==> config.mk <==
export PLATFORM = asap7
export DESIGN_NAME = if_fetch_unit
export DESIGN_NICKNAME = d
export VERILOG_FILES = /design/src/rtl/if_fetch_unit.sv
export SDC_FILE = /design/constraint.sdc
export NUM_CORES = 1
export LEC_CHECK = 0
export BUFFER_PORTS_ARGS = -buffer_cell BUFx4_ASAP7_75t_R
export CAP_MARGIN = 15
export CORE_MARGIN = 3
export CORE_UTILIZATION = 50
export CORNER = WC
export CTS_CLUSTER_SIZE = 28
export DETAILED_ROUTE_END_ITERATION = 7
export GPL_TIMING_DRIVEN = 1
export HOLD_SLACK_MARGIN = 2.0
export PLACE_DENSITY_LB_ADDON = 0.12
export SYNTH_ARGS = -nofsm -noshare
export SYNTH_HDL_FRONTEND = slang
export SYNTH_SLANG_ARGS = --single-unit
==> constraint.sdc <==
# times in ps, capacitances in fF
create_clock -name clk -period 1180 [get_ports clk]
set_input_delay 118 -clock clk [delete_from_list [all_inputs] [get_ports clk]]
set_output_delay 118 -clock clk [all_outputs]
set_load 2 [all_outputs]
==> src/rtl/if_fetch_unit.sv <==
// Instruction fetch stage with a single-outstanding-request memory FSM (IDLE/REQ/WAIT/HAVE).
// Optional performance counters are enabled by defining FETCH_PERF_CNT_EN.
module if_fetch_unit #(
  parameter logic [31:0] RESET_PC  = 32'h0000_0000,
  parameter logic [31:0] NOP_INSTR = 32'h0000_0013
) (
  input  logic        clk,
  input  logic        rst,
  input  logic        StallF,
  input  logic        PCSrcE,
  input  logic [31:0] PCTargetE,
  output logic        imem_req,
  output logic [31:0] imem_addr,
  input  logic        imem_ready,
  input  logic        imem_rvalid,
  input  logic [31:0] imem_rdata,
  output logic [31:0] instrF,
  output logic [31:0] PCF,
  output logic [31:0] PCplus4F,
  output logic        validF,
  output logic        fetch_busy,
`ifdef FETCH_PERF_CNT_EN
  output logic [31:0] perf_fetch_cnt,
  output logic [15:0] perf_discard_cnt,
`endif
  output logic [1:0]  state_dbg
);

  localparam logic [1:0] IDLE = 2'd0;
  localparam logic [1:0] REQ  = 2'd1;
  localparam logic [1:0] WAIT = 2'd2;
  localparam logic [1:0] HAVE = 2'd3;

  logic [1:0]  state;
  logic [31:0] pc;
  logic [31:0] instr_buf;
  logic        discard;
  logic        drop_evt;
  logic        advance_evt;

  // Handshake: a request transfers on a cycle where imem_req && imem_ready;
  // the single response is the next cycle with imem_rvalid while in WAIT.
  assign drop_evt    = (state == WAIT) && imem_rvalid && (discard || PCSrcE);
  assign advance_evt = (state == HAVE) && !PCSrcE && !StallF;

  always_ff @(posedge clk or negedge rst) begin
    if (!rst) begin
      state     <= IDLE;
      pc        <= RESET_PC;
      instr_buf <= NOP_INSTR;
      discard   <= 1'b0;
    end else begin
      case (state)
        IDLE: begin
          if (PCSrcE) pc <= PCTargetE;
          state <= REQ;
        end
        REQ: begin
          if (PCSrcE) begin
            pc <= PCTargetE;
            // A request accepted in the redirect cycle is for the old PC, so its response must be dropped.
            if (imem_ready) begin
              state   <= WAIT;
              discard <= 1'b1;
            end
          end else if (imem_ready) begin
            state <= WAIT;
          end
        end
        WAIT: begin
          if (PCSrcE) pc <= PCTargetE;
          if (imem_rvalid) begin
            if (drop_evt) begin
              discard <= 1'b0;
              state   <= REQ;
            end else begin
              instr_buf <= imem_rdata;
              state     <= HAVE;
            end
          end else if (PCSrcE) begin
            discard <= 1'b1;
          end
        end
        HAVE: begin
          if (PCSrcE) begin
            pc        <= PCTargetE;
            instr_buf <= NOP_INSTR;
            state     <= REQ;
          end else if (!StallF) begin
            pc    <= pc + 32'd4;
            state <= REQ;
          end
        end
        default: state <= IDLE;
      endcase
    end
  end

`ifdef FETCH_PERF_CNT_EN
  // Both counters saturate rather than wrap.
  always_ff @(posedge clk or negedge rst) begin
    if (!rst) begin
      perf_fetch_cnt   <= 32'd0;
      perf_discard_cnt <= 16'd0;
    end else begin
      if (advance_evt && (perf_fetch_cnt != 32'hFFFF_FFFF))
        perf_fetch_cnt <= perf_fetch_cnt + 32'd1;
      if (drop_evt && (perf_discard_cnt != 16'hFFFF))
        perf_discard_cnt <= perf_discard_cnt + 16'd1;
    end
  end
`endif

  assign imem_req   = (state == REQ);
  assign imem_addr  = pc;
  assign PCF        = pc;
  assign PCplus4F   = pc + 32'd4;
  assign validF     = (state == HAVE);
  assign fetch_busy = ~validF;
  assign instrF     = validF ? instr_buf : NOP_INSTR;
  assign state_dbg  = state;

endmodule
==> impl_metrics.env, run 1 <==
export IMPL_clkTransAtPathRegs_ps=34
export IMPL_drc=0
export IMPL_final_nets=737
export IMPL_cts_htree_levels=3
export IMPL_cp_depth=7
export IMPL_cts_path_max_buffers=2
export IMPL_synth_seq_area_share=0.429
export IMPL_setup_tns_ps=0
export IMPL_r2r_start="PCF[2]"
export IMPL_p_switching_mw=0.0667
export IMPL_cp_slowest_cell="DFFASRHQNx1"
export IMPL_ff2ff_setup_slack_ps=576
export IMPL_drt_initial_drc_count=130
export IMPL_postCtsHoldBufs=0
export IMPL_portBuffers=202
export IMPL_p_int_mw=0.115
export IMPL_core_area_sq_um=114
export IMPL_layout_cells_non_filler=750
export IMPL_die_area_sq_um=285
export IMPL_total_power_mw=0.182
export IMPL_timing_critical_path_buf_inv=1
export IMPL_crit_top_cell="OR4x1"
export IMPL_n_fill_cell=601
export IMPL_fmax_mhz=1260
export IMPL_num_rows=39
export IMPL_avgSynthCellArea_sq_um=0.134
export IMPL_clockPowerShare=0.210
export IMPL_worstSetupEndpointType="output pin"
export IMPL_grt_overflow=0
export IMPL_multi_input_area_sq_um=26.3
export IMPL_worst_setup_path_type="flop to output pin"
export IMPL_cts_sinks=67
export IMPL_crit_family="simple AND/OR/NAND/NOR gates"
export IMPL_syn_inst=441
export IMPL_status="finished clean"
export IMPL_hold_violations=0
export IMPL_initial_core_util=0.520
export IMPL_drv_slew=0
export IMPL_p_sw_frac=0.366
export IMPL_rsz0062_at_grt="false"
export IMPL_path_cells="OR5x1 -> OR4x1 -> OR2x2 -> OR4x1 -> NAND2x1 -> AND2x2 -> BUFx4"
export IMPL_leakagePower_nw=965
export IMPL_cts_tree="done"
export IMPL_synth_area_sq_um=59.2
export IMPL_post_dp_hpwl_mm=1.54
export IMPL_startpoint_type="flop"
export IMPL_synth_seq_cells=67
export IMPL_synthDistinctLibCells=29
export IMPL_layout_common_cells="BUFx4, INVx1, DFFASRHQNx1, TIEHIx1, AND2x2"
export IMPL_drtAntennaViolNets=0
export IMPL_route_detailed_wl_per_inst_microns=2.49
export IMPL_powerDensity_nw_per_um2=2200
export IMPL_max_stage_delay_ps=123
export IMPL_drive_gt1_frac=0.504
export IMPL_die_w_microns=16.9
export IMPL_grt_pass1_vias=4656
export IMPL_startpoint="PCF[2]"
export IMPL_numCtsBuffers=9
export IMPL_cap_viol_max_count=0
export IMPL_pin_count=203
export IMPL_cp_endpoint="PCplus4F[24]"
export IMPL_die_h_microns=16.9
export IMPL_num_vias=4907
export IMPL_cp_max_fo=13
export IMPL_slew_headroom=0.395
export IMPL_crit_required_ps=1062
export IMPL_timing_final_crit_share=0.673
export IMPL_cts_resized=0
export IMPL_cts_setup_buffers=0
export IMPL_fin_crit_ps=795
export IMPL_vdd_ir_drop_worst_v=0.00122
export IMPL_final_setup_skew_ps=5.88
export IMPL_r2r_end="PCF[31]"
export IMPL_ys_warnings_count=1
export IMPL_seq_power_share=0.305
export IMPL_track_usage=0.0774
export IMPL_syn2layout_area_growth_pct=40.1
export IMPL_drt_pass1_iter_count=3
export IMPL_r2r_worst_path_cells=6
export IMPL_combPwrFrac=0.486
export IMPL_root_buffer="BUFx4"
export IMPL_dp_cells=734
export IMPL_worstPathArrival_ps=677
export IMPL_drt_total_wl_mm=1.87
export IMPL_final_common_cell="BUFx4"
export IMPL_routed_via_density=6.54
export IMPL_grt_first_pass_wirelength_mm=2.74
export IMPL_grt_max_degree=42
export IMPL_clk_insertion_delay_late_ps=89
export IMPL_worst_slew_pin_slew_ps=193
export IMPL_register_area_sq_um=25.4
export IMPL_antenna_cells=0
export IMPL_hold_class="primary input to asynchronous set/reset pin"
export IMPL_setup_viol=0
export IMPL_gp_congestion=0.535
-- final cells by class --
class | count | area share
well taps | 78 | 0.0275
clock inverters | 3 | 0.00264
repair buffers | 207 | 0.253
flip-flops and latches | 67 | 0.307
inverters | 72 | 0.0382
multi-input cells | 243 | 0.318
clock buffers | 13 | 0.0190
tie cells | 67 | 0.0354
-- metrics by stage --
stage	hold slack (ps)	util	cell area (sq um)	worst slack (ps)
after floorplan	75.2	-	62.0	577
after global routing	41.8	0.729	82.9	364
final	48.2	0.729	82.9	385
after global placement	89.6	0.713	81.1	504
after detailed placement	90.4	0.713	81.1	495
after CTS	46.2	0.729	82.9	388
-- logic make-up (layout without fill, tap and decap cells) --
logic type      count (synthesis)  after routing  synth area share
simple gates                  119            119             0.181
compound gates                101            101             0.201
flops                          67             67             0.429
xor+xnor                       23             23            0.0626
buf+inv                       130            295             0.125
other cells                     1             67          0.000739
-- synth_stat cells (all sizes together) --
master     count  area (sq um)
OA22          10          1.46
AOI21          4         0.467
OA21          17          1.74
AOI22          3         0.437
OR3           19          1.66
AO32           1         0.117
AND5           1         0.117
DFFASRHQN     67          25.4
INV           72          3.15
AO21          21          1.84
XNOR2         22          3.54
AO222          1         0.175
XOR2           1         0.160
NOR3           1         0.160
NOR2           5         0.437
OR5            1         0.117
NAND2         10         0.875
AND2          54          4.72
AO22          31          4.07
BUF           58          4.24
OR4           12          1.22
AND3           8         0.700
OR2            8         0.700
OAI21          7         0.816
AO221          3         0.437
TIEHI          1        0.0437
OA211          3         0.350
-- power groups by stage --
stage | Combinational, mW | Clock, mW | Sequential (mW)
3_3_place_gp | 0.0893 | 0 | 0.0562
2_1_floorplan | 0.0565 | 0 | 0.0550
3_5_place_dp | 0.0899 | 0 | 0.0564
6_report | 0.0885 | 0.0382 | 0.0555
5_1_grt | 0.0935 | 0.0406 | 0.0560
4_1_cts | 0.0902 | 0.0387 | 0.0554
-- worst min-delay path by stage --
| stage | endpoint | slack, ps | depth (start not counted) |
|---|---|---|---|
| global placement | instr_buf[1] | 90 | 1 |
| floorplan | instr_buf[0] | 75 | 0 |
| finish | instr_buf[7] | 48 | 1 |
| CTS | state_dbg[0] | 46 | 2 |
| detailed placement | instr_buf[1] | 90 | 1 |
| global route | state_dbg[0] | 42 | 2 |
-- state kept, by name (all words and copies together) (netlist names) --
signal / count
instr_buf: 32
discard: 1
PCF: 32
state_dbg: 2
-- routing by layer --
layer  GRT usage  vias up  routed length [microns]
M1             -     1795                        -
M2         0.139     2569                      540
M3         0.132      405                      764
M4        0.0612      134                      338
M5        0.0548        2                      227
M6             0        2                        0
M7             0        -                        0
Note: power is estimated with default switching activity, not from simulation.
==> inputs of run 2 (changes only) <==
- clock period: 1180 -> 770 ps (I/O delays scaled with it)
==> run 2 against run 1 <==
Net effect:
- global-route usage rose by 0.099 points
- die area did not move
- clock skew fell by 0.28 ps
- sequential cell count did not move
- via count fell by 1.7%
- core utilization rose by 0.13 points
- critical endpoint unchanged
- largest cell class unchanged
==> impl_metrics.env, run 2 (synthesis gave the netlist of run 1 again) <==
export IMPL_ff2ff_setup_slack_ps=211
export IMPL_finish_utilization=0.730
export IMPL_die_area_sq_um=285
export IMPL_worst_slack_ps=63.4
export IMPL_post_dp_hpwl_mm=1.58
export IMPL_setup_viol=0
export IMPL_cts_path_max_buffers=2
export IMPL_cap_viol_max_count=0
export IMPL_crit_required_ps=693
export IMPL_place_ws_ps=166
export IMPL_root_buffer="BUFx4"
export IMPL_slew_headroom=0.134
export IMPL_cts_tree="done"
export IMPL_gp_congestion=0.529
export IMPL_final_common_cell="BUFx4"
export IMPL_powerDensity_nw_per_um2=3350
export IMPL_layout_cells_non_filler=752
export IMPL_rsz0062_at_grt="false"
export IMPL_worstSetupEndpointType="output pin"
export IMPL_portBuffers=202
export IMPL_r2r_end="PCF[16]"
export IMPL_die_h_microns=16.9
export IMPL_startpoint="PCF[2]"
export IMPL_core_area_sq_um=114
export IMPL_drv_slew=0
export IMPL_cts_setup_buffers=0
export IMPL_place_area_sq_um=81.2
export IMPL_cts_sinks=67
export IMPL_m2_length_microns=538
export IMPL_track_usage=0.0784
export IMPL_die_w_microns=16.9
export IMPL_drt_initial_drc_count=105
export IMPL_fin_crit_ps=707
export IMPL_worstPathArrival_ps=630
export IMPL_num_rows=39
export IMPL_grt_max_degree=46
export IMPL_hold_class="primary input to asynchronous set/reset pin"
export IMPL_n_fill_cell=621
export IMPL_routed_via_density=6.41
export IMPL_leakagePower_nw=968
export IMPL_worst_slew_pin_slew_ps=277
export IMPL_status="finished clean"
export IMPL_route_detailed_wl_per_inst_microns=2.51
export IMPL_cp_endpoint="PCplus4F[24]"
export IMPL_startpoint_type="flop"
export IMPL_drive_gt1_frac=0.506
export IMPL_clk_insertion_delay_late_ps=89
export IMPL_setup_tns_ps=0
export IMPL_cp_max_fo=8
export IMPL_postCtsHoldBufs=0
export IMPL_cts_htree_levels=3
export IMPL_clkTransAtPathRegs_ps=34
export IMPL_dp_cells=736
export IMPL_r2r_start="PCF[2]"
export IMPL_pin_count=203
export IMPL_cts_resized=0
export IMPL_initial_core_util=0.520
export IMPL_total_power_mw=0.278
export IMPL_grt_overflow=0
export IMPL_drtAntennaViolNets=0
export IMPL_worst_setup_path_type="flop to output pin"
export IMPL_layout_common_cells="BUFx4, INVx1, DFFASRHQNx1, TIEHIx1, AND2x2"
export IMPL_syn2layout_area_growth_pct=40.3
export IMPL_whs_ps=8.10
export IMPL_antenna_cells=0
export IMPL_final_setup_skew_ps=5.60
export IMPL_grt_first_pass_wirelength_mm=2.76
export IMPL_vdd_ir_drop_worst_v=0.00187
export IMPL_timing_final_crit_share=0.918
export IMPL_drt_pass1_iter_count=4
export IMPL_fmax_mhz=1420
export IMPL_numCtsBuffers=9
export IMPL_drc=0
export IMPL_r2r_worst_path_cells=7
export IMPL_m3WireLength_microns=787
export IMPL_final_area_sq_um=83.0
export IMPL_hold_violations=0
export IMPL_final_nets=740
export IMPL_drt_total_wl_mm=1.89
export IMPL_grt_pass1_vias=4697
export IMPL_num_vias=4823
export IMPL_dr_wl_m4_microns=331
[run 2: cell count changes in the layout (fill, tap and decap cells not counted), sizes merged]
cell / change
BUF: +2
[run 2: cell type report]
type                       instances  area [sq um]  area share
multi-input combinational        243          26.3       0.317
sequential                        67          25.4       0.306
timing repair buffer             210          21.2       0.255
inverter                          72          3.16      0.0381
tie                               67          2.93      0.0353
tap                               78          2.27      0.0274
clock buffer                      12          1.47      0.0177
clock inverter                     3         0.248     0.00299
[run 2: worst min-delay path by stage]
stage                  from            to  slack (ps)
2_1_floorplan           rst  instr_buf[0]          34
3_5_place_dp   instr_buf[0]  instr_buf[0]          91
4_1_cts          imem_ready  state_dbg[0]           4
6_report                rst  instr_buf[5]           8
5_1_grt                 rst  instr_buf[5]           4
3_3_place_gp   instr_buf[1]  instr_buf[1]          90
[run 2: worst max-delay path: stages, from the launching register on]
cell and delay [ps]:
DFFASRHQNx1 122, OR5x1 90, OR4x1 89, OR2x2 64, OR4x1 75, NAND2x1 27, AND2x2 35, BUFx4 36
[run 2: report_power, final]
group	internal, mW	switching [mW]	total, mW	leakage, nW
logic	0.0709	0.0640	0.136	789
registers	0.0742	0.0107	0.0850	149
clock network	0.0289	0.0286	0.0575	29.6
total	0.174	0.103	0.278	968
[run 2: metal layers]
metal  GRT usage  part of all wire
M2         0.139              0.29
M3         0.136              0.42
M4        0.0600              0.18
M5        0.0570              0.12
M6             0                 0
M7             0                 0
==> inputs of run 3 (changes only) <==
- CTS_CLUSTER_SIZE: 28 -> 25
- MAX_ROUTING_LAYER: unset -> M5
- SKIP_CTS_REPAIR_TIMING: unset -> 1
==> run 3 against run 2 <==
Net effect:
- sequential power hardly changed
- clock-buffer cell count is the same
- clock skew rose by 0.56 ps
- largest power group unchanged
==> impl_metrics.env, run 3 (synthesis gave the netlist of run 1 again) <==
export IMPL_drc=0
export IMPL_hold_violations=0
export IMPL_gp_congestion=0.579
export IMPL_grt_max_degree=46
export IMPL_grt_first_pass_wirelength_mm=2.73
export IMPL_place_ws_ps=166
export IMPL_drtAntennaViolNets=0
export IMPL_seq_power_share=0.305
export IMPL_fin_crit_ps=711
export IMPL_final_setup_skew_ps=6.16
export IMPL_worst_slack_ps=58.7
export IMPL_worst_slew_pin_slew_ps=273
export IMPL_drv_slew=0
export IMPL_setup_tns_ps=0
export IMPL_slew_headroom=0.145
export IMPL_portBuffers=202
export IMPL_grt_pass1_vias=4628
export IMPL_num_rows=39
export IMPL_die_h_microns=16.9
export IMPL_vdd_ir_drop_worst_v=0.00179
export IMPL_hold_class="primary input to asynchronous set/reset pin"
export IMPL_syn2layout_area_growth_pct=40.3
export IMPL_drt_initial_drc_count=120
export IMPL_antenna_cells=0
export IMPL_die_area_sq_um=285
export IMPL_p_switching_mw=0.104
export IMPL_leakagePower_nw=968
export IMPL_whs_ps=8.90
export IMPL_crit_required_ps=693
export IMPL_drive_gt1_frac=0.506
export IMPL_setup_viol=0
export IMPL_num_vias=4837
export IMPL_final_common_cell="BUFx4"
export IMPL_startpoint_type="flop"
export IMPL_core_area_sq_um=114
export IMPL_clockPowerShare=0.208
export IMPL_dp_cells=736
export IMPL_numCtsBuffers=9
export IMPL_p_int_mw=0.174
export IMPL_clkTransAtPathRegs_ps=34
export IMPL_powerDensity_nw_per_um2=3360
export IMPL_route_detailed_wl_per_inst_microns=2.51
export IMPL_timing_final_crit_share=0.924
export IMPL_routed_via_density=6.43
export IMPL_track_usage=0.101
export IMPL_combPwrFrac=0.487
export IMPL_cp_max_fo=8
export IMPL_clk_insertion_delay_late_ps=91
export IMPL_root_buffer="BUFx4"
export IMPL_post_dp_hpwl_mm=1.57
export IMPL_initial_core_util=0.520
export IMPL_fmax_mhz=1410
export IMPL_status="finished clean"
export IMPL_final_nets=740
export IMPL_worstSetupEndpointType="output pin"
export IMPL_p_sw_frac=0.372
export IMPL_drt_pass1_iter_count=4
export IMPL_die_w_microns=16.9
export IMPL_layout_cells_non_filler=752
export IMPL_layout_common_cells="BUFx4, INVx1, DFFASRHQNx1, TIEHIx1, AND2x2"
export IMPL_cts_path_max_buffers=2
export IMPL_cts_htree_levels=3
export IMPL_cts_sinks=67
export IMPL_cts_tree="done"
export IMPL_drt_total_wl_mm=1.89
export IMPL_rsz0062_at_grt="false"
export IMPL_pin_count=203
export IMPL_worstPathArrival_ps=634
export IMPL_worst_setup_path_type="flop to output pin"
export IMPL_grt_overflow=0
export IMPL_n_fill_cell=624
export IMPL_cap_viol_max_count=0
-- run 3: cell counts in the layout (fill, tap and decap cells not counted) --
Identical to the previous run, type by type.
-- run 3: final cells by class --
type                            count  area (sq um)  share of cell area
Inverter                           72          3.16              0.0381
Sequential cell                    67          25.4               0.306
Tap cell                           78          2.27              0.0274
Clock buffer                       12          1.47              0.0177
Timing Repair Buffer              210          21.2               0.255
Tie cell                           67          2.93              0.0353
Multi-Input combinational cell    243          26.3               0.317
Clock inverter                      3         0.248             0.00299
-- run 3: per-layer routing --
metal | GRT usage | vias to the layer above | wire (microns) | share of wire
M5 | 0.0428 | 0 | 179 | 0.095
M7 | - | - | 0 | 0
M3 | 0.143 | 381 | 826 | 0.44
M1 | - | 1802 | - | -
M6 | - | 0 | 0 | 0
M4 | 0.0489 | 134 | 284 | 0.15
M2 | 0.149 | 2520 | 595 | 0.32
-- run 3: worst paths after layout --
check / cells past startpoint / startpoint / slack (ps) / endpoint
worst min-delay path: 1 / rst / 9 / instr_buf[5]
worst max register to register: 7 / PCF[2] / 208 / PCF[16]
max in group asynchronous: 2 / rst / 578 / PCF[1]
worst min register to register: 1 / instr_buf[0] / 91 / instr_buf[0]
worst max-delay path: 7 / PCF[2] / 59 / PCplus4F[24]
min in group clk: 3 / imem_rdata[4] / 23 / instr_buf[4]
-- run 3: per-stage QoR --
stage	area, sq um	util	power [mW]
final	83.0	0.730	0.279
after global placement	81.2	0.714	0.223
after detailed placement	81.2	0.714	0.224
after CTS	82.9	0.729	0.281
after global routing	83.0	0.730	0.290
after floorplan	62.0	-	0.171
-- run 3: worst max-delay path, stage by stage, from the launching register on --
cell	delay [ps]
DFFASRHQNx1	122
OR5x1	92
OR4x1	91
OR2x2	64
OR4x1	75
NAND2x1	28
AND2x2	35
BUFx4	36
-- run 3: power groups by stage --
stage / sequential, mW / combinational, mW / clock, mW
4_1_cts: 0.0849 / 0.138 / 0.0583
5_1_grt: 0.0859 / 0.143 / 0.0609
2_1_floorplan: 0.0842 / 0.0863 / 0
3_5_place_dp: 0.0865 / 0.137 / 0
6_report: 0.0850 / 0.136 / 0.0578
3_3_place_gp: 0.0861 / 0.137 / 0
